The PDK used here is ASAP7 with modified .lib files: the timing, capacitance and power values were changed, while the .lef, .gds and wire RC files are unchanged. All results below are for the modified .lib, and differ from what the original PDK gives.

[src/rtl/poly_add_modq.sv]
// Two-stage modular adder v = (a + b + c) mod Q with valid/ready handshake,
// per-polynomial last tagging and a sticky out-of-range input flag.
module poly_add_modq #(
  parameter int unsigned DATA_WID = 12,
  parameter int unsigned Q        = 3329,
  parameter int unsigned N        = 256
) (
  input  logic                clk,
  input  logic                rst_n,
  input  logic                in_valid,
  output logic                in_ready,
  input  logic [DATA_WID-1:0] in_a,
  input  logic [DATA_WID-1:0] in_b,
  input  logic [DATA_WID-1:0] in_c,
  output logic                out_valid,
  input  logic                out_ready,
  output logic [DATA_WID-1:0] out_data,
  output logic                out_last,
  output logic                range_err
);

  localparam int unsigned SUM_W = DATA_WID + 1;
  localparam int unsigned IDX_W = (N > 1) ? $clog2(N) : 1;
  localparam logic [SUM_W-1:0] Q_EXT    = SUM_W'(Q);
  localparam logic [IDX_W-1:0] IDX_LAST = IDX_W'(N - 1);

  // One conditional subtraction is enough because both operands are < Q.
  function automatic logic [DATA_WID-1:0] add_mod(input logic [DATA_WID-1:0] x,
                                                  input logic [DATA_WID-1:0] y);
    logic [SUM_W-1:0] sum;
    sum = {1'b0, x} + {1'b0, y};
    if (sum >= Q_EXT) sum = sum - Q_EXT;
    return sum[DATA_WID-1:0];
  endfunction

  logic                w_en;
  logic                w_accept;
  logic                w_in_err;

  logic [IDX_W-1:0]    r_idx;
  logic                r_range_err;
  logic                r_s1_valid;
  logic [DATA_WID-1:0] r_s1_sum;
  logic [DATA_WID-1:0] r_s1_c;
  logic                r_s1_last;
  logic                r_out_valid;
  logic [DATA_WID-1:0] r_out_data;
  logic                r_out_last;

  assign w_en     = !r_out_valid || out_ready;
  assign w_accept = in_valid && w_en;
  assign w_in_err = ({1'b0, in_a} >= Q_EXT) || ({1'b0, in_b} >= Q_EXT) ||
                    ({1'b0, in_c} >= Q_EXT);

  assign in_ready  = w_en;
  assign out_valid = r_out_valid;
  assign out_data  = r_out_data;
  assign out_last  = r_out_last;
  assign range_err = r_range_err;

  // Coefficient index and sticky range flag, advanced only on acceptance.
  always_ff @(posedge clk or negedge rst_n) begin
    if (!rst_n) begin
      r_idx       <= '0;
      r_range_err <= 1'b0;
    end else if (w_accept) begin
      r_idx <= (r_idx == IDX_LAST) ? '0 : r_idx + IDX_W'(1);
      if (w_in_err) r_range_err <= 1'b1;
    end
  end

  // Stage 1: a + b reduced, c and last tag carried alongside.
  always_ff @(posedge clk or negedge rst_n) begin
    if (!rst_n) begin
      r_s1_valid <= 1'b0;
      r_s1_sum   <= '0;
      r_s1_c     <= '0;
      r_s1_last  <= 1'b0;
    end else if (w_en) begin
      r_s1_valid <= in_valid;
      if (in_valid) begin
        r_s1_sum  <= add_mod(in_a, in_b);
        r_s1_c    <= in_c;
        r_s1_last <= (r_idx == IDX_LAST);
      end
    end
  end

  // Stage 2: final reduction; an empty stage 1 slot leaves an empty output.
  always_ff @(posedge clk or negedge rst_n) begin
    if (!rst_n) begin
      r_out_valid <= 1'b0;
      r_out_data  <= '0;
      r_out_last  <= 1'b0;
    end else if (w_en) begin
      r_out_valid <= r_s1_valid;
      r_out_last  <= r_s1_valid && r_s1_last;
      if (r_s1_valid) r_out_data <= add_mod(r_s1_sum, r_s1_c);
    end
  end

endmodule

[config.mk]
export PLATFORM = asap7
export DESIGN_NAME = poly_add_modq
export DESIGN_NICKNAME = d
export VERILOG_FILES = /design/src/rtl/poly_add_modq.sv
export SDC_FILE = /design/constraint.sdc
export NUM_CORES = 1
export LEC_CHECK = 0
export BC_NLDM_LIB_FILES = /design/modified/asap7sc7p5t_AO_RVT_FF_nldm_211120.lib /design/modified/asap7sc7p5t_INVBUF_RVT_FF_nldm_220122.lib /design/modified/asap7sc7p5t_OA_RVT_FF_nldm_211120.lib /design/modified/asap7sc7p5t_SIMPLE_RVT_FF_nldm_211120.lib /design/modified/asap7sc7p5t_SEQ_RVT_FF_nldm_220123.lib
export BUFFER_PORTS_ARGS = -buffer_cell BUFx2_ASAP7_75t_R
export CAP_MARGIN = 15
export CELL_PAD_IN_SITES_DETAIL_PLACEMENT = 1
export CELL_PAD_IN_SITES_GLOBAL_PLACEMENT = 2
export CORE_MARGIN = 1
export CORE_UTILIZATION = 37
export CORNER = BC
export DETAILED_ROUTE_END_ITERATION = 8
export PLACE_DENSITY_LB_ADDON = 0.3
export SETUP_SLACK_MARGIN = 20.0
export SYNTH_ARGS = -nofsm -noshare
export SYNTH_HDL_FRONTEND = slang
export SYNTH_SLANG_ARGS = --single-unit
[constraint.sdc]
# times in ps, capacitances in fF
create_clock -name clk -period 345 [get_ports clk]
set_input_delay 34.5 -clock clk [delete_from_list [all_inputs] [get_ports clk]]
set_output_delay 34.5 -clock clk [all_outputs]
set_load 5 [all_outputs]
[asap7_excerpts/config.mk]
# From asap7/config.mk (excerpt)
# The design's config.mk overrides what is set with ?=.
export DONT_USE_CELLS          = *x1p*_ASAP7* *xp*_ASAP7*
export DONT_USE_CELLS          += SDF* ICG*
export PLACE_DENSITY ?= 0.60
export MIN_ROUTING_LAYER       ?= M2
export MIN_CLK_ROUTING_LAYER   ?= M4
export MAX_ROUTING_LAYER       ?= M7
[asap7_excerpts/tech.lef]
# From asap7/lef/asap7_tech_1x_201209.lef (excerpt)
LAYER M1
  TYPE ROUTING ;
  DIRECTION VERTICAL ;
  PITCH 0.036 ;
  WIDTH 0.018 ;
END M1
LAYER M2
  TYPE ROUTING ;
  DIRECTION HORIZONTAL ;
  WIDTH 0.018 ;
  PITCH 0.045 0.036 ;
END M2
LAYER M3
  TYPE ROUTING ;
  DIRECTION VERTICAL ;
  PITCH 0.036 ;
  WIDTH 0.018 ;
END M3
LAYER M4
  TYPE ROUTING ;
  DIRECTION HORIZONTAL ;
  PITCH 0.048 ;
  WIDTH 0.024 ;
END M4
LAYER M5
  TYPE ROUTING ;
  DIRECTION VERTICAL ;
  PITCH 0.048 ;
  WIDTH 0.024 ;
END M5
LAYER M6
  TYPE ROUTING ;
  DIRECTION HORIZONTAL ;
  PITCH 0.064 ;
  WIDTH 0.032 ;
END M6
LAYER M7
  TYPE ROUTING ;
  DIRECTION VERTICAL ;
  PITCH 0.064 ;
  WIDTH 0.032 ;
  TYPE ROUTING ;
  DIRECTION VERTICAL ;
END M7
# From asap7/lef/asap7sc7p5t_28_R_1x_220121a.lef (excerpt)
SITE asap7sc7p5t
  CLASS CORE ;
  SIZE 0.054 BY 0.270 ;
END asap7sc7p5t
[asap7_excerpts/setRC.tcl]
# From asap7/setRC.tcl (excerpt)
# kohm/um and fF/um, for estimates until the routed wires are extracted.
set_layer_rc -layer M2 -resistance 4.62311E-02 -capacitance 1.84542E-01
set_layer_rc -layer M3 -resistance 3.63251E-02 -capacitance 1.53955E-01
set_layer_rc -layer M4 -resistance 2.03083E-02 -capacitance 1.89434E-01
set_layer_rc -layer M5 -resistance 1.93005E-02 -capacitance 1.71593E-01
set_layer_rc -layer M6 -resistance 1.18619E-02 -capacitance 1.76146E-01
set_layer_rc -layer M7 -resistance 1.25311E-02 -capacitance 1.47030E-01
set_wire_rc -signal -resistance 3.23151E-02 -capacitance 1.73323E-01
set_wire_rc -clock -resistance 5.13971E-02 -capacitance 1.44549E-01
[asap7_excerpts/modified/cells.lib]
/* modified .lib: these are not the original PDK's values */
/* An excerpt, not the whole library; the values are the modified ones that the flow read. Cells:
   for some kinds of gate, the type with the most total area after synthesis of run 1. It also
   covers part of the worst setup path after layout of run 1. Some of that path's arcs have their
   delay table, with only the index points near the path's slews and loads. Where several tables fit
   an arc's edges, the slowest sets its delay; tables that set no delay on this path are left out.
   Further tables are examples, with their first few index points only. All files have the units and
   conditions of the first. Everything else is left out. */
/* /design/modified/asap7sc7p5t_AO_RVT_FF_nldm_211120.lib (modified) */
library (asap7sc7p5t_AO_RVT_FF_nldm_211120) {
  delay_model : table_lookup;
  capacitive_load_unit (1,ff);
  leakage_power_unit : "1pW";
  time_unit : "1ps";
  voltage_unit : "1V";
  nom_voltage : 0.77;
  lu_table_template (delay_template_7x7_x1) {
    variable_1 : input_net_transition;
    variable_2 : total_output_net_capacitance;
  }
  power_lut_template (power_template_7x7_x1) {
    variable_1 : input_transition_time;
    variable_2 : total_output_net_capacitance;
  }
  cell (AO21x1_ASAP7_75t_R) {
    area : 0.08748;
    leakage_power () {
      value : 50.8494;
    }
    pin (Y) {
      direction : output;
      function : "(A1 * A2) + (B)";
      max_capacitance : 46.08;
      internal_power () {
        related_pin : "B";
        when : "(!A1 * !A2)";
        rise_power (power_template_7x7_x1) {
          index_1 ("5, 10, 20");
          index_2 ("0.72, 1.44");
          values ( \
            "0.137019, 0.143465", \
            "0.13044, 0.135744", \
            "0.126588, 0.131396" \
          );
        }
      }
    }
    pin (A1) {
      direction : input;
      capacitance : 0.80601;
    }
    pin (A2) {
      direction : input;
      capacitance : 0.824425;
    }
    pin (B) {
      direction : input;
      capacitance : 0.824802;
    }
  }
  cell (AOI221x1_ASAP7_75t_R) {
    area : 0.20412;
    pin (Y) {
      direction : output;
      function : "(!A1 * !B1 * !C) + (!A1 * !B2 * !C) + (!A2 * !B1 * !C) + (!A2 * !B2 * !C)";
      max_capacitance : 46.08;
      timing () {
        related_pin : "B2";
        timing_sense : negative_unate;
        timing_type : combinational;
        when : "(A1 * !A2 * B1 * !C)";
        cell_fall (delay_template_7x7_x1) {
          index_1 ("10, 20");
          index_2 ("1.44, 2.88, 5.76");
          values ( \
            "15.9027, 22.5862, 35.6435", \
            "18.0094, 24.7476, 37.8473" \
          );
        }
      }
    }
    pin (A1) {
      direction : input;
      capacitance : 1.26836;
    }
    pin (A2) {
      direction : input;
      capacitance : 1.20862;
    }
    pin (B1) {
      direction : input;
      capacitance : 1.27148;
    }
    pin (B2) {
      direction : input;
      capacitance : 1.21836;
    }
    pin (C) {
      direction : input;
      capacitance : 1.23934;
    }
  }
}
/* /design/modified/asap7sc7p5t_INVBUF_RVT_FF_nldm_220122.lib (modified) */
library (asap7sc7p5t_INVBUF_RVT_FF_nldm_211120) {
  lu_table_template (delay_template_7x7_x1) {
    variable_1 : input_net_transition;
    variable_2 : total_output_net_capacitance;
  }
  cell (BUFx2_ASAP7_75t_R) {
    area : 0.0729;
    leakage_power () {
      value : 57.4059;
    }
    pin (Y) {
      direction : output;
      function : "A";
      max_capacitance : 92.16;
    }
    pin (A) {
      direction : input;
      capacitance : 0.779007;
    }
  }
  cell (BUFx3_ASAP7_75t_R) {
    area : 0.08748;
    pin (Y) {
      direction : output;
      function : "A";
      max_capacitance : 92.16;
      timing () {
        related_pin : "A";
        timing_sense : positive_unate;
        timing_type : combinational;
        cell_fall (delay_template_7x7_x1) {
          index_1 ("20, 40, 80");
          index_2 ("1.44, 2.88");
          values ( \
            "13.3301, 14.6002", \
            "16.951, 18.3229", \
            "22.0551, 23.5408" \
          );
        }
      }
    }
    pin (A) {
      direction : input;
      capacitance : 0.936243;
    }
  }
  cell (INVx1_ASAP7_75t_R) {
    area : 0.04374;
    leakage_power () {
      value : 27.0714;
    }
    pin (Y) {
      direction : output;
      function : "!A";
      max_capacitance : 46.08;
      timing () {
        related_pin : "A";
        timing_sense : negative_unate;
        timing_type : combinational;
        cell_rise (delay_template_7x7_x1) {
          index_1 ("5, 10, 20");
          index_2 ("0.72, 1.44");
          values ( \
            "5.5599, 7.67398", \
            "7.14212, 9.4742", \
            "9.38125, 12.479" \
          );
        }
      }
    }
    pin (A) {
      direction : input;
      capacitance : 0.724739;
    }
  }
}
/* /design/modified/asap7sc7p5t_OA_RVT_FF_nldm_211120.lib (modified) */
library (asap7sc7p5t_OA_RVT_FF_nldm_211120) {
  lu_table_template (delay_template_7x7_x1) {
    variable_1 : input_net_transition;
    variable_2 : total_output_net_capacitance;
  }
  cell (OA21x2_ASAP7_75t_R) {
    area : 0.10206;
    leakage_power () {
      value : 110.105;
    }
    pin (Y) {
      direction : output;
      function : "(A1 * B) + (A2 * B)";
      max_capacitance : 92.16;
    }
    pin (A1) {
      direction : input;
      capacitance : 0.810048;
    }
    pin (A2) {
      direction : input;
      capacitance : 0.849522;
    }
    pin (B) {
      direction : input;
      capacitance : 0.833581;
    }
  }
  cell (OA31x2_ASAP7_75t_R) {
    area : 0.2187;
    pin (Y) {
      direction : output;
      function : "(A1 * B1) + (A2 * B1) + (A3 * B1)";
      max_capacitance : 92.16;
      timing () {
        related_pin : "A3";
        timing_sense : positive_unate;
        timing_type : combinational;
        cell_rise (delay_template_7x7_x1) {
          index_1 ("10, 20");
          index_2 ("1.44, 2.88, 5.76");
          values ( \
            "15.7115, 17.8745, 21.5114", \
            "17.967, 20.1179, 23.7467" \
          );
        }
      }
    }
    pin (A1) {
      direction : input;
      capacitance : 1.27969;
    }
    pin (A2) {
      direction : input;
      capacitance : 1.28533;
    }
    pin (A3) {
      direction : input;
      capacitance : 1.51788;
    }
    pin (B1) {
      direction : input;
      capacitance : 0.728575;
    }
  }
}
/* /design/modified/asap7sc7p5t_SIMPLE_RVT_FF_nldm_211120.lib (modified) */
library (asap7sc7p5t_SIMPLE_RVT_FF_nldm_250407) {
  lu_table_template (delay_template_7x7) {
    variable_1 : input_net_transition;
    variable_2 : total_output_net_capacitance;
  }
  power_lut_template (power_template_7x7) {
    variable_1 : input_transition_time;
    variable_2 : total_output_net_capacitance;
  }
  cell (AND2x2_ASAP7_75t_R) {
    area : 0.08748;
    cell_leakage_power : 51.1781;
    leakage_power () {
      value : 51.1781;
    }
    pin (Y) {
      direction : output;
      function : "(A * B)";
      max_capacitance : 92.16;
    }
    pin (A) {
      direction : input;
      capacitance : 0.786083;
    }
    pin (B) {
      direction : input;
      capacitance : 0.802045;
    }
  }
  cell (AND5x1_ASAP7_75t_R) {
    area : 0.11664;
    pin (Y) {
      direction : output;
      function : "(A * B * C * D * E)";
      max_capacitance : 368.64;
      timing () {
        related_pin : "E";
        timing_sense : positive_unate;
        timing_type : combinational;
        cell_rise (delay_template_7x7) {
          index_1 ("10, 20, 40");
          index_2 ("5.76, 11.52");
          values ( \
            "38.6295, 52.6317", \
            "39.5202, 53.5217", \
            "40.8399, 54.8892" \
          );
        }
      }
    }
    pin (A) {
      direction : input;
      capacitance : 0.786436;
    }
    pin (B) {
      direction : input;
      capacitance : 0.724244;
    }
    pin (C) {
      direction : input;
      capacitance : 0.72228;
    }
    pin (D) {
      direction : input;
      capacitance : 0.721833;
    }
    pin (E) {
      direction : input;
      capacitance : 0.778963;
    }
  }
  cell (FAx1_ASAP7_75t_R) {
    area : 0.20412;
    pin (CON) {
      direction : output;
      function : "(!A * !B) + (!A * !CI) + (!B * !CI)";
      max_capacitance : 46.08;
      timing () {
        related_pin : "CI";
        timing_sense : negative_unate;
        timing_type : combinational;
        when : "(!A * B)";
        cell_rise (delay_template_7x7) {
          index_1 ("5, 10, 20, 40");
          index_2 ("0.72, 1.44, 2.88");
          values ( \
            "14.1485, 18.2248, 26.1746", \
            "15.6452, 19.7479, 27.7548", \
            "18.881, 22.9653, 30.9805", \
            "24.1895, 29.156, 37.6479" \
          );
        }
      }
    }
    pin (SN) {
      direction : output;
      function : "(A * B * !CI) + (A * !B * CI) + (!A * B * CI) + (!A * !B * !CI)";
      max_capacitance : 46.08;
    }
    pin (A) {
      direction : input;
      capacitance : 2.71756;
    }
    pin (B) {
      direction : input;
      capacitance : 2.98183;
    }
    pin (CI) {
      direction : input;
      capacitance : 2.19622;
    }
  }
  cell (MAJx2_ASAP7_75t_R) {
    area : 0.13122;
    cell_leakage_power : 86.049;
    leakage_power () {
      value : 86.049;
    }
    pin (Y) {
      direction : output;
      function : "(A * B) + (A * C) + (B * C)";
      max_capacitance : 92.16;
    }
    pin (A) {
      direction : input;
      capacitance : 0.877918;
    }
    pin (B) {
      direction : input;
      capacitance : 1.66343;
    }
    pin (C) {
      direction : input;
      capacitance : 1.43249;
    }
  }
  cell (NAND2x1_ASAP7_75t_R) {
    area : 0.08748;
    cell_leakage_power : 49.6555;
    leakage_power () {
      value : 49.6555;
    }
    pin (Y) {
      direction : output;
      function : "(!A) + (!B)";
      max_capacitance : 46.08;
      timing () {
        related_pin : "A";
        timing_sense : negative_unate;
        timing_type : combinational;
        cell_rise (delay_template_7x7) {
          index_1 ("5, 10");
          index_2 ("0.72, 1.44");
          values ( \
            "8.45288, 10.6353", \
            "10.2394, 12.4349" \
          );
        }
      }
    }
    pin (A) {
      direction : input;
      capacitance : 1.40267;
    }
    pin (B) {
      direction : input;
      capacitance : 1.40471;
    }
  }
  cell (NOR2x1_ASAP7_75t_R) {
    area : 0.08748;
    cell_leakage_power : 35.7809;
    leakage_power () {
      value : 35.7809;
    }
    pin (Y) {
      direction : output;
      function : "(!A * !B)";
      max_capacitance : 46.08;
      timing () {
        related_pin : "A";
        timing_sense : negative_unate;
        timing_type : combinational;
        cell_rise (delay_template_7x7) {
          index_1 ("5, 10");
          index_2 ("0.72, 1.44");
          values ( \
            "6.10934, 7.81028", \
            "7.20671, 8.96194" \
          );
        }
      }
    }
    pin (A) {
      direction : input;
      capacitance : 1.18749;
    }
    pin (B) {
      direction : input;
      capacitance : 1.20357;
    }
  }
  cell (OR2x2_ASAP7_75t_R) {
    area : 0.08748;
    pin (Y) {
      direction : output;
      function : "(A) + (B)";
      max_capacitance : 92.16;
      timing () {
        related_pin : "B";
        timing_sense : positive_unate;
        timing_type : combinational;
        cell_fall (delay_template_7x7) {
          index_1 ("20, 40, 80");
          index_2 ("1.44, 2.88");
          values ( \
            "26.9684, 30.1376", \
            "32.9625, 36.2474", \
            "41.2374, 44.6874" \
          );
        }
      }
    }
    pin (A) {
      direction : input;
      capacitance : 0.574119;
    }
    pin (B) {
      direction : input;
      capacitance : 0.572042;
    }
  }
  cell (OR3x1_ASAP7_75t_R) {
    area : 0.08748;
    cell_leakage_power : 34.9472;
    leakage_power () {
      value : 34.9472;
    }
    pin (Y) {
      direction : output;
      function : "(A) + (B) + (C)";
      max_capacitance : 46.08;
    }
    pin (A) {
      direction : input;
      capacitance : 0.653695;
    }
    pin (B) {
      direction : input;
      capacitance : 0.613187;
    }
    pin (C) {
      direction : input;
      capacitance : 0.646268;
    }
  }
  cell (TIEHIx1_ASAP7_75t_R) {
    area : 0.04374;
    cell_leakage_power : 0.812955;
    leakage_power () {
      value : 0.812955;
    }
    pin (H) {
      direction : output;
      function : "1";
    }
  }
  cell (XNOR2x2_ASAP7_75t_R) {
    area : 0.16038;
    cell_leakage_power : 131.21;
    leakage_power () {
      value : 131.21;
    }
    pin (Y) {
      direction : output;
      function : "(A * B) + (!A * !B)";
      max_capacitance : 92.16;
      timing () {
        related_pin : "B";
        timing_sense : non_unate;
        timing_type : combinational;
        cell_rise (delay_template_7x7) {
          index_1 ("10, 20, 40");
          index_2 ("1.44, 2.88");
          values ( \
            "21.5305, 23.774", \
            "24.1385, 26.3805", \
            "27.7042, 29.9485" \
          );
        }
      }
      internal_power () {
        related_pin : "B";
        rise_power (power_template_7x7) {
          index_1 ("5, 10");
          index_2 ("1.44, 2.88, 5.76");
          values ( \
            "1.33251, 1.35354, 1.37139", \
            "1.31978, 1.33955, 1.35849" \
          );
        }
      }
    }
    pin (A) {
      direction : input;
      capacitance : 1.00648;
    }
    pin (B) {
      direction : input;
      capacitance : 0.943336;
    }
  }
}
/* /design/modified/asap7sc7p5t_SEQ_RVT_FF_nldm_220123.lib (modified) */
library (asap7sc7p5t_SEQ_RVT_FF_nldm_220123) {
  lu_table_template (delay_template_7x7) {
    variable_1 : input_net_transition;
    variable_2 : total_output_net_capacitance;
  }
  power_lut_template (passive_power_template_7x1) {
    variable_1 : input_transition_time;
  }
  cell (DFFASRHQNx1_ASAP7_75t_R) {
    area : 0.37908;
    leakage_power () {
      value : 165.884;
    }
    pin (QN) {
      direction : output;
      function : "IQN";
      max_capacitance : 46.08;
      timing () {
        related_pin : "CLK";
        timing_sense : non_unate;
        timing_type : rising_edge;
        cell_fall (delay_template_7x7) {
          index_1 ("5, 10, 20");
          index_2 ("1.44, 2.88");
          values ( \
            "48.9332, 56.5755", \
            "50.7933, 58.4363", \
            "54.1764, 61.8299" \
          );
        }
      }
    }
    pin (CLK) {
      direction : input;
      capacitance : 0.472963;
      internal_power () {
        when : "(!D * !RESETN * !SETN * !QN)";
        rise_power (passive_power_template_7x1) {
          index_1 ("5, 10, 20");
          values ( \
            "0.277635, 0.273618, 0.269727" \
          );
        }
      }
    }
    pin (D) {
      direction : input;
      capacitance : 0.586023;
    }
    pin (RESETN) {
      direction : input;
      capacitance : 0.754734;
    }
    pin (SETN) {
      direction : input;
      capacitance : 1.09459;
    }
    ff (IQN,IQNN) {
      clear : "!SETN";
      clocked_on : "CLK";
      next_state : "!D";
      preset : "!RESETN";
    }
  }
}
(results with the modified .lib)
======== Cells and area after synthesis of run 1, for the excerpt's cell types ========
cells by type
  cell type         number  area (µm²)
  DFFASRHQNx1       49      18.575
  XNOR2x2           31      4.972
  AO21x1            42      3.674
  AND2x2            29      2.537
  NOR2x1            28      2.449
  OA21x2            20      2.041
  NAND2x1           23      2.012
  OR3x1             22      1.925
  OR2x2             21      1.837
  OA31x2            7       1.531
  MAJx2             10      1.312
  INVx1             26      1.137
  BUFx2             12      0.875
  FAx1              2       0.408
  AOI221x1          1       0.204
  AND5x1            1       0.117
  TIEHIx1           1       0.044
  other types (26)  157     21.724
  total             482     67.374

======== Slew, load and delay along the final worst setup path of run 1 ========
Loads are pin plus wire capacitance. Wire resistance can move a delay away from a plain table lookup.
start of the path
  path kind ............................... reg-to-reg
  clock arrival at the launching flip-flop .. 34.6 ps
arc by arc
  cell type    arc      edge in and out  input wire delay (ps)  slew at the input (ps)  output load (fF)  cell delay (ps)  output arrival (ps)
  DFFASRHQNx1  CLK->QN  rise->fall       0.0                    16.2                    1.62              53.8             88.4
  OR2x2        B->Y     fall->fall       0.0                    24.4                    2.24              30.0             118.5
  FAx1         CI->CON  fall->rise       0.1                    13.5                    1.78              22.7             141.3
  XNOR2x2      B->Y     rise->rise       0.1                    37.1                    0.99              26.5             167.9
  XNOR2x2      B->Y     rise->fall       0.1                    8.0                     1.56              25.2             193.2
  OR2x2        A->Y     fall->fall       0.1                    8.8                     2.30              24.6             217.9
  AOI211x1     B->Y     fall->rise       0.2                    13.4                    1.80              17.4             235.5
  AND5x1       E->Y     rise->rise       0.2                    26.2                    1.48              29.5             265.2
  AOI221x1     B2->Y    rise->fall       0.2                    14.6                    2.58              22.1             287.4
  BUFx3        A->Y     fall->fall       0.2                    38.9                    2.05              17.3             304.9
  AO21x2       A2->Y    fall->fall       0.2                    6.4                     7.03              28.2             333.3
  AOI21x1      A1->Y    fall->rise       0.8                    25.7                    1.76              15.4             349.4
  OA31x2       A3->Y    rise->rise       0.2                    19.4                    1.03              17.2             366.8
at the end point
  data arrival time ....................... 366.9 ps
  required time ........................... 365.7 ps
  setup slack ............................. -1.2 ps

(results with the modified .lib)
==> results.json, run 1 <==
{
  "cts_sinks": 49,
  "hold_ws_ps": 8.76,
  "dp_hpwl_um": 1120,
  "vias": 4854,
  "grt_pass1_vias": 5011,
  "violations": "setup timing",
  "power_frac_seq": 0.197,
  "hold_viol_final": 0,
  "cp.required_ps": 366,
  "cp-end-kind": "flip-flop",
  "nets": 676,
  "numCtsBuffers": 5,
  "critical_path.max_fanout": 6,
  "drv_cap": 0,
  "gp_congestion": 0.560,
  "placed_cell_area_um2": 79.9,
  "avgSynthCellArea_um2": 0.140,
  "relSlewSlack": 0.573,
  "gr-total-overflow": 0,
  "worst_path_max_delay_cell": "DFFASRHQNx1",
  "slowest_delay_ps": 54,
  "synth-async-reset-ratio": 1.00,
  "path_class": "flip-flop to flip-flop",
  "irDropWorstVdd_uv": 4680,
  "ant_nets": 0,
  "htreeDepth": 2,
  "pin_count": 56,
  "synth-seq-area-share": 0.276,
  "syn_inst": 482,
  "ys_top_cells_by_area": "DFFASRHQNx1 28%, XNOR2x2 7.4%, XOR2x2 6.2%, AO21x1 5.5%, AND2x2 3.8%",
  "post_drt_via_cell_ratio": 6.62,
  "status": "finished with violations",
  "drt_iter0_markers": 80,
  "grt_pass1_wl_um": 2300,
  "cts_root_buf": "BUFx4",
  "clock_skew_ps": 2.26,
  "area_delta_synth_final_pct": 20.7,
  "core_um2": 178,
  "cts_buffer_depth": 2,
  "die-area_um2": 240,
  "drt_first_pass_iters": 3,
  "clk_pin_slew_ps": 16,
  "final_area_um2": 81.3,
  "hold_class": "primary input to flip-flop",
  "cp-start-kind": "flip-flop",
  "pwr-share-comb": 0.717,
  "num_rows": 49,
  "finalCriticalPeriod_ps": 346,
  "track_usage": 0.0704,
  "fill_cells": 1169,
  "antenna_cells": 0,
  "synth_cell_types": 43,
  "finalWorstSetupSlack_ps": -1.20,
  "portBuffers": 55,
  "drc": 0,
  "swShare": 0.461,
  "cp_cell_sequence": "OR2x2 > FAx1 > XNOR2x2 > XNOR2x2 > OR2x2 > AOI211x1 > AND5x1 > AOI221x1 > BUFx3 > AO21x2 > AOI21x1 > OA31x2",
  "rsz0062_at_grt": "true",
  "p_clk_frac": 0.086,
  "cts_tree": "built",
  "synth_ff_type": "DFFASRHQNx1",
  "tightest_slew_ps": 137,
  "dieHeight_um": 15.5,
  "wl_um": 1360,
  "initial_core_util": 0.379,
  "dieWidth_um": 15.5,
  "wl_per_cell_um": 1.85,
  "grt_max_degree": 50,
  "power_leakage_nw": 33.7,
  "min_period_over_period": 1.00,
  "max_freq_mhz": 2890,
  "power.density_nw_per_um2": 19500,
  "critical_path_arrival_ps": 367,
  "power_switching_mw": 0.732,
  "clk_latency_ps": 35,
  "final_max_slew_viol_count": 0,
  "synth_top_area_frac": 0.276,
  "p_int_mw": 0.855,
  "drive_gt1_frac": 0.479,
  "ys_ff_latch": 49,
  "netlist.top_cell.by_area": "DFFASRHQNx1",
  "setup_viol": 2,
  "yosysWarnings": 1,
  "synth_area_um2": 67.4
}
==> final cells by class <==
class                   count  area, um2  area share
inverters                  26       1.20      0.0147
multi-input cells         392       46.5       0.572
well taps                  98       2.86      0.0352
tie cells                  49       2.14      0.0264
flip-flops and latches     49       18.6       0.228
clock buffers               7      0.977      0.0120
repair buffers            111       8.97       0.110
clock inverters             1     0.0583    0.000717
==> power by group through the flow <==
| stage | sequential, mW | clock [mW] | combinational [mW] |
|---|---|---|---|
| final | 0.313 | 0.137 | 1.14 |
| after global routing | 0.318 | 0.145 | 1.19 |
| after CTS | 0.314 | 0.139 | 1.13 |
| after detailed placement | 0.318 | 0 | 1.11 |
| after global placement | 0.316 | 0 | 1.10 |
| after floorplan | 0.334 | 0 | 0.861 |
==> cells in the mapped netlist, types with 2 or more instances <==
library cell	instances
OAI21x1	14
AND4x1	9
AO221x1	7
AO21x2	2
AOI21x1	7
AOI211x1	11
NOR2x1	28
BUFx2	12
INVx1	26
NOR3x1	3
OA211x2	13
OA21x2	20
MAJx2	10
OR3x1	22
NAND2x1	23
AO32x1	4
XNOR2x2	31
AO31x2	8
AND3x1	22
FAx1	2
OA22x2	2
XOR2x2	26
OR5x1	4
AO21x1	42
NAND3x1	2
AND2x2	29
BUFx6f	2
OA31x2	7
DFFASRHQNx1	49
OR4x1	6
OR2x2	21
AO211x2	7
==> kinds of logic (layout without fill, tap and decap cells) <==
group                      after synthesis  in the layout  synth area share
buffers and inverters                   40            145            0.0342
other                                    1             49          0.000649
adders and majority gates               12             12            0.0255
xor gates and xnor gates                58             58             0.138
DFF                                     49             49             0.276
and+or+nand+nor                        172            172             0.235
AOI/OAI and AO/OA                      150            150             0.290
==> final timing paths <==
kind / startpoint / cells after the start / slack, ps / end
setup / recovery: r_s1_sum[0] / 12 / -1 / out_data[9]
hold / removal: in_c[2] / 2 / 9 / r_s1_c[2]
setup reg to reg: r_s1_sum[0] / 12 / -1 / out_data[9]
hold reg to reg: r_s1_last / 1 / 46 / r_s1_last
max in group asynchronous: rst_n / 1 / 305 / r_s1_sum[10]
min in group asynchronous: rst_n / 1 / 11 / out_data[3]
==> state kept, by name (all words and copies together), names as in the netlist, 8 cells and up <==
register	count
r_idx	8
out_data	12
r_s1_c	12
r_s1_sum	12
==> placed cells by master, fill, tap and decap left out, types with 2 or more instances in the layout <==
master / instances
BUFx2: 55
BUFx3: 55
DFFASRHQNx1: 49
TIEHIx1: 49
AO21x1: 42
XNOR2x2: 31
AND2x2: 29
NOR2x1: 28
XOR2x2: 26
INVx1: 23
NAND2x1: 22
OR3x1: 22
AND3x1: 22
OR2x2: 21
OA21x2: 20
OAI21x1: 14
OA211x2: 13
AOI211x1: 11
MAJx2: 10
AND4x1: 9
AO31x2: 8
AO211x2: 7
AO221x1: 7
OA31x2: 7
AOI21x1: 7
OR4x1: 6
BUFx4: 5
OR5x1: 4
INVx2: 3
AO32x1: 3
NOR3x1: 3
NAND3x1: 2
OA22x2: 2
AO21x2: 2
FAx1: 2
BUFx12: 2
==> routing by layer <==
layer | GRT usage | vias up | wire (um)
M1 | - | 1991 | -
M2 | 0.138 | 2708 | 498
M3 | 0.168 | 131 | 771
M4 | 0.0133 | 24 | 53
M5 | 0.0165 | 0 | 33
M6 | 0 | 0 | 0
M7 | 0 | - | 0
==> metrics by stage <==
step                cells  utilization  power, mW  setup WS, ps  TNS (ps)
floorplan             530            -       1.20         -43.0      -416
global placement      721        0.449       1.42         -2.60     -10.5
detailed placement    721        0.449       1.43         -6.22     -29.2
CTS                   731        0.456       1.58         -5.99     -31.3
global route          733        0.457       1.65         -14.5      -104
finish                733        0.457       1.59         -1.20     -1.84
==> what timing repair did <==
action / 4_1_cts / 5_1_grt
pin swaps: 21 / 10
setup endpoints to repair: 12 / 12
gates resized for setup: 0 / 2
hold buffers: 0 / 0
setup buffers: 2 / 2
==> critical path, delay by kind of cell (launching register included) <==
kind                       cells  cell delay, ps
AOI/OAI and AO/OA              5             100
and+or+nand+nor                3              84
DFF                            1              54
xor gates and xnor gates       2              52
adders and majority gates      1              23
buffers and inverters          1              17
(Power assumes the default switching activity.)
==> run 2, diff against run 1 <==
--- a/config.mk
+++ b/config.mk
@@ -5,8 +5,8 @@
 export SDC_FILE = /design/constraint.sdc
 export NUM_CORES = 1
 export LEC_CHECK = 0
+export ABC_AREA = 1
 export BC_NLDM_LIB_FILES = /design/modified/asap7sc7p5t_AO_RVT_FF_nldm_211120.lib /design/modified/asap7sc7p5t_INVBUF_RVT_FF_nldm_220122.lib /design/modified/asap7sc7p5t_OA_RVT_FF_nldm_211120.lib /design/modified/asap7sc7p5t_SIMPLE_RVT_FF_nldm_211120.lib /design/modified/asap7sc7p5t_SEQ_RVT_FF_nldm_220123.lib
-export BUFFER_PORTS_ARGS = -buffer_cell BUFx2_ASAP7_75t_R
 export CAP_MARGIN = 15
 export CELL_PAD_IN_SITES_DETAIL_PLACEMENT = 1
 export CELL_PAD_IN_SITES_GLOBAL_PLACEMENT = 2
@@ -14,6 +14,7 @@
 export CORE_UTILIZATION = 37
 export CORNER = BC
 export DETAILED_ROUTE_END_ITERATION = 8
+export DONT_BUFFER_PORTS = 1
 export PLACE_DENSITY_LB_ADDON = 0.3
 export SETUP_SLACK_MARGIN = 20.0
 export SYNTH_ARGS = -nofsm -noshare
(results with the modified .lib)
==> run 2 against run 1 <==
The flow finishes with violations (hold timing); hold slack lost 10 ps; final cell count shrank 3.5%; synthesized area shrank 3.7%; design area shrank 12%; utilization shrank 3.6 points; worst setup slack gained 34 ps; first-iteration DRC count shrank 43%; largest power group unchanged; clock skew grew 0.48 ps; combinational power shrank 21%; critical path depth grew 3; clock-buffer cell count shrank 2; clock power shrank 25%.
==> results.json, run 2 <==
{
  "cts_sinks": 49,
  "final_max_slew_viol_count": 0,
  "mostFrequentLayoutCells": "94 x INVx1, 71 x NOR2x1, 55 x OAI21x1",
  "power_mw": 1.31,
  "area_delta_synth_final_pct": 10.8,
  "critical_path.max_fanout": 5,
  "ant_nets": 0,
  "grt_max_degree": 50,
  "worst_path_max_delay_cell": "DFFASRHQNx1",
  "pre_cts_ws_ps": 11.5,
  "syn_inst": 540,
  "min_period_over_period": 0.905,
  "cp-start-kind": "flip-flop",
  "max_freq_mhz": 3200,
  "nets": 652,
  "vias": 4267,
  "placed_cell_area_um2": 69.7,
  "cts_tree": "built",
  "synth_ff_type": "DFFASRHQNx1",
  "dp_cells": 683,
  "hold_viol_final": 1,
  "drc": 0,
  "grt_pass1_wl_um": 1990,
  "critical_path_arrival_ps": 332,
  "cp-end-kind": "flip-flop",
  "netlist.top_cell.by_area": "DFFASRHQNx1",
  "ys_ff_latch": 49,
  "drv_cap": 0,
  "clk_pin_slew_ps": 17,
  "final_util": 0.421,
  "reg2reg_depth": 15,
  "finalWorstSetupSlack_ps": 32.9,
  "post_drt_via_cell_ratio": 6.04,
  "violations": "hold timing",
  "num_rows": 48,
  "avgSynthCellArea_um2": 0.120,
  "synth.most_common_cell": "INVx1",
  "portBuffers": 0,
  "power_leakage_nw": 30.2,
  "dp_hpwl_um": 980,
  "synth_area_um2": 64.9,
  "die-area_um2": 232,
  "crit_family": "simple AND/OR/NAND/NOR gates",
  "clk_latency_ps": 36,
  "critPathMostFrequentCell": "OAI21x1",
  "final_area_um2": 71.8,
  "dieHeight_um": 15.2,
  "yosysWarnings": 1,
  "drt_first_pass_iters": 3,
  "status": "finished with violations",
  "htreeDepth": 2,
  "final_common_cell": "INVx1",
  "setup_viol": 0,
  "initial_core_util": 0.380,
  "numCtsBuffers": 5,
  "gp_congestion": 0.551,
  "clock_skew_ps": 2.73,
  "synth_top_area_frac": 0.286,
  "antenna_cells": 0,
  "tightest_slew_ps": 165,
  "pin_count": 56,
  "synthTopCellsByCount": "94 x INVx1, 72 x NOR2x1, 55 x OAI21x1, 51 x OA21x2, 49 x DFFASRHQNx1",
  "slowest_delay_ps": 58,
  "core_um2": 171,
  "power.density_nw_per_um2": 18200,
  "drt_iter0_markers": 46,
  "cts_root_buf": "BUFx4",
  "irDropWorstVdd_uv": 4090,
  "drive_gt1_frac": 0.300,
  "path_class": "flip-flop to flip-flop",
  "hold_ws_ps": -1.70,
  "fill_cells": 1150,
  "cp_cell_sequence": "NOR2x1 > INVx2 > FAx1 > BUFx3 > NOR2x2 > AND2x2 > OAI21x1 > NOR2x1 > OAI21x1 > OAI21x1 > AND2x2 > OAI21x1 > BUFx6f > XOR2x2 > OA21x2",
  "finalCriticalPeriod_ps": 312,
  "fin_cells": 707,
  "wl_per_cell_um": 1.64,
  "cp.depth": 15,
  "gr-total-overflow": 0,
  "synth_cell_types": 32,
  "synth-async-reset-ratio": 1.00,
  "dieWidth_um": 15.2,
  "relSlewSlack": 0.485,
  "cts_buffer_depth": 2,
  "synth-seq-area-share": 0.286,
  "rsz0062_at_grt": "false",
  "ys_top_cells_by_area": "DFFASRHQNx1 29%, OAI21x1 9.9%, NOR2x1 9.7%, XOR2x2 8.7%, OA21x2 8.0%",
  "grt_pass1_vias": 4464,
  "cp.required_ps": 365,
  "finalSetupTns_ps": 0,
  "hold_class": "primary input to asynchronous set/reset pin",
  "track_usage": 0.0649,
  "wl_um": 1160,
  "critPathBufInv": 3
}
==> run 2: final cells by class <==
| type | instances | area [um2] | share of cell area |
|---|---|---|---|
| Inverter | 97 | 4.33 | 0.0603 |
| Tie cell | 49 | 2.14 | 0.0298 |
| Clock inverter | 3 | 0.160 | 0.00223 |
| Timing Repair Buffer | 23 | 1.98 | 0.0276 |
| Multi-Input combinational cell | 385 | 41.3 | 0.575 |
| Tap cell | 96 | 2.80 | 0.0390 |
| Clock buffer | 5 | 0.510 | 0.00710 |
| Sequential cell | 49 | 18.6 | 0.259 |
==> run 2: cell families (layout without fill, tap and decap cells) <==
logic type | after synthesis | in the layout | share of synthesized area
AOI/OAI and AO/OA | 154 | 154 | 0.257
xor gates and xnor gates | 44 | 44 | 0.109
adders and majority gates | 5 | 5 | 0.0124
buffers and inverters | 105 | 128 | 0.0764
DFF | 49 | 49 | 0.286
other | 1 | 49 | 0.000674
and+or+nand+nor | 182 | 182 | 0.258
==> run 2: path summary, 6_finish.rpt <==
kind | to | slack [ps] | start
min in group clk | range_err | 3 | in_b[11]
min reg2reg | range_err | 44 | range_err
max reg2reg | out_data[0] | 33 | r_s1_sum[0]
max | out_data[0] | 33 | r_s1_sum[0]
max in group asynchronous | out_data[10] | 298 | rst_n
min | r_s1_c[10] | -2 | rst_n
==> run 2: where the power goes <==
| group | internal, mW | switching [mW] | total, mW |
|---|---|---|---|
| clock | 0.0333 | 0.0699 | 0.103 |
| combinational | 0.370 | 0.531 | 0.902 |
| sequential | 0.241 | 0.0631 | 0.304 |
==> run 2: routing by layer <==
| layer | routed length (um) | track usage |
|---|---|---|
| M3 | 616 | 0.147 |
| M5 | 47 | 0.0227 |
| M2 | 427 | 0.126 |
| M4 | 66 | 0.0163 |
| M7 | 0 | 0 |
| M6 | 0 | 0 |
==> run 2: what timing repair did <==
action / CTS / global route
endpoints found under the setup margin: 6 / 6
pin swaps: 1 / 3
resized for setup: 0 / 1
endpoints found under the hold margin: 58 / 0
setup buffers: 2 / 4
hold buffers: 10 / 0
cloned: 0 / 0
==> run 3, diff against run 2 <==
--- a/config.mk
+++ b/config.mk
@@ -15,6 +15,8 @@
 export CORNER = BC
 export DETAILED_ROUTE_END_ITERATION = 8
 export DONT_BUFFER_PORTS = 1
+export GPL_TIMING_DRIVEN = 0
+export HOLD_SLACK_MARGIN = 2.0
 export PLACE_DENSITY_LB_ADDON = 0.3
 export SETUP_SLACK_MARGIN = 20.0
 export SYNTH_ARGS = -nofsm -noshare
(results with the modified .lib)
==> run 3 against run 2 <==
Die area stayed put; largest power group unchanged; design area is 1.6% higher; wire length rose by 2.7%; clock skew up 0.099 ps; sequential power is essentially flat; clock-buffer cell count is 2 higher; utilization up 0.69 points; hold slack improved by 4.4 ps; the flow now finishes without violations; global-route usage up 0.15 points; highest routed layer unchanged.
==> results.json, run 3 (same netlist as run 2, synthesis figures left out) <==
{
  "mostFrequentLayoutCells": "92 x INVx1, 71 x NOR2x1, 55 x OAI21x1",
  "path_class": "flip-flop to flip-flop",
  "initial_core_util": 0.380,
  "rsz0062_at_grt": "false",
  "wl_per_cell_um": 1.66,
  "drc": 0,
  "final_max_slew_viol_count": 0,
  "dieWidth_um": 15.2,
  "post_drt_via_cell_ratio": 6.04,
  "status": "completed",
  "critPathMostFrequentCell": "OAI21x1",
  "grt_pass1_wl_um": 2020,
  "track_usage": 0.0664,
  "gp_congestion": 0.543,
  "num_rows": 48,
  "holdCritStartpoint": "in_b[11]",
  "slowest_delay_ps": 61,
  "m3_length_um": 650,
  "relSlewSlack": 0.554,
  "dp_hpwl_um": 1010,
  "dieHeight_um": 15.2,
  "numCtsBuffers": 5,
  "vias": 4318,
  "drive_gt1_frac": 0.312,
  "max_freq_mhz": 3210,
  "drt_iter0_markers": 60,
  "tightest_slew_ps": 143,
  "min_period_over_period": 0.902,
  "critical_path_arrival_ps": 332,
  "regToRegSetupSlack_ps": 34,
  "irDropWorstVdd_uv": 4930,
  "clk_latency_ps": 36,
  "final_common_cell": "INVx1",
  "hold_viol_final": 0,
  "cp.depth": 15,
  "cp.required_ps": 365,
  "critPathBufInv": 3,
  "die-area_um2": 232,
  "cts_sinks": 49,
  "finalSetupTns_ps": 0,
  "cp-start-kind": "flip-flop",
  "grt_max_degree": 50,
  "finalCriticalPeriod_ps": 311,
  "crit_family": "compound AO/OA/AOI/OAI gates",
  "power.density_nw_per_um2": 18700,
  "gr-total-overflow": 0,
  "worst_path_max_delay_cell": "DFFASRHQNx1",
  "reg2reg_from": "r_s1_sum[0]",
  "htreeDepth": 2,
  "reg2reg_depth": 15,
  "r2r_end": "out_data[1]",
  "pin_count": 56,
  "portBuffers": 0,
  "power_leakage_nw": 30.9,
  "power_mw": 1.37,
  "nets": 660,
  "hold_depth": 2,
  "drt_first_pass_iters": 4,
  "cp-end-kind": "flip-flop",
  "cp_cell_sequence": "NOR2x1 > INVx2 > FAx1 > BUFx3 > NOR2x2 > AND2x4 > OAI21x1 > NOR2x1 > OAI21x1 > OAI21x1 > AND2x2 > OAI21x1 > INVx3 > OA21x2 > OA21x2",
  "ant_nets": 0,
  "area_delta_synth_final_pct": 12.6,
  "clock_skew_ps": 2.83,
  "clk_pin_slew_ps": 19,
  "placed_cell_area_um2": 69.8,
  "cts_tree": "built",
  "wl_m2_um": 421,
  "hold_ws_ps": 2.66,
  "final_area_um2": 73.0,
  "min_to": "range_err",
  "cts_root_buf": "BUFx4",
  "hold_class": "primary input to flip-flop",
  "core_um2": 171,
  "routed-wl-m4_um": 74,
  "grt_pass1_vias": 4470,
  "critical_path.max_fanout": 6,
  "antenna_cells": 0,
  "setup_viol": 0,
  "wl_um": 1190,
  "cts_buffer_depth": 2,
  "drv_cap": 0
}
==> run 3: where the power goes <==
| group | switching, mW | internal (mW) | total [mW] | leakage [nW] |
|---|---|---|---|---|
| Clock | 0.0745 | 0.0818 | 0.156 | 0.730 |
| Sequential | 0.0608 | 0.241 | 0.302 | 4.99 |
| Combinational | 0.539 | 0.371 | 0.910 | 25.2 |
| Total | 0.675 | 0.693 | 1.37 | 30.9 |
==> run 3: worst max-delay path by stage <==
stage / startpoint / slack, ps / end
floorplan: r_s1_c[0] / 21 / out_data[3]
global placement: r_s1_sum[0] / 2 / out_data[3]
detailed placement: r_s1_c[0] / -0.7 / out_data[3]
CTS: r_s1_sum[0] / 21 / out_data[3]
global route: r_s1_sum[0] / 20 / out_data[1]
finish: r_s1_sum[0] / 34 / out_data[1]
==> run 3: worst register-to-register path: stages, from the launching register on <==
cell and delay (ps):
DFFASRHQNx1 61, NOR2x1 13, INVx2 10, FAx1 40, BUFx3 16, NOR2x2 10, AND2x4 15, OAI21x1 10
NOR2x1 15, OAI21x1 13, OAI21x1 11, AND2x2 18, OAI21x1 17, INVx3 18, OA21x2 17, OA21x2 11
==> run 3: layout make-up <==
type / instances / area [um2]
Tap cell: 96 / 2.80
Clock inverter: 1 / 0.0583
Sequential cell: 49 / 18.6
Multi-Input combinational cell: 385 / 41.4
Tie cell: 49 / 2.14
Timing Repair Buffer: 23 / 1.87
Fill cell: 1148 / 97.7
Inverter: 97 / 4.34
Clock buffer: 7 / 1.18
Buffer: 8 / 0.656
==> run 3: timing repair <==
action,4_1_cts,5_1_grt
pin swaps,0,5
hold buffers,10,0
hold endpoints to repair,58,0
setup buffers,7,6
resized for setup,1,2
setup endpoints to repair,11,6
cloned,0,0
==> run 3: metal layers <==
layer  track usage  part of all wire
M2           0.125              0.35
M3           0.156              0.55
M4          0.0196             0.062
M5          0.0193             0.035
M6               0                 0
M7               0                 0
==> run 3: per-stage QoR <==
stage	setup slack, ps	std cells	util
after floorplan	21.4	588	-
after global placement	2.14	684	0.409
after detailed placement	-0.651	684	0.409
after CTS	20.6	709	0.424
after global routing	20.4	715	0.428
final	33.7	715	0.428
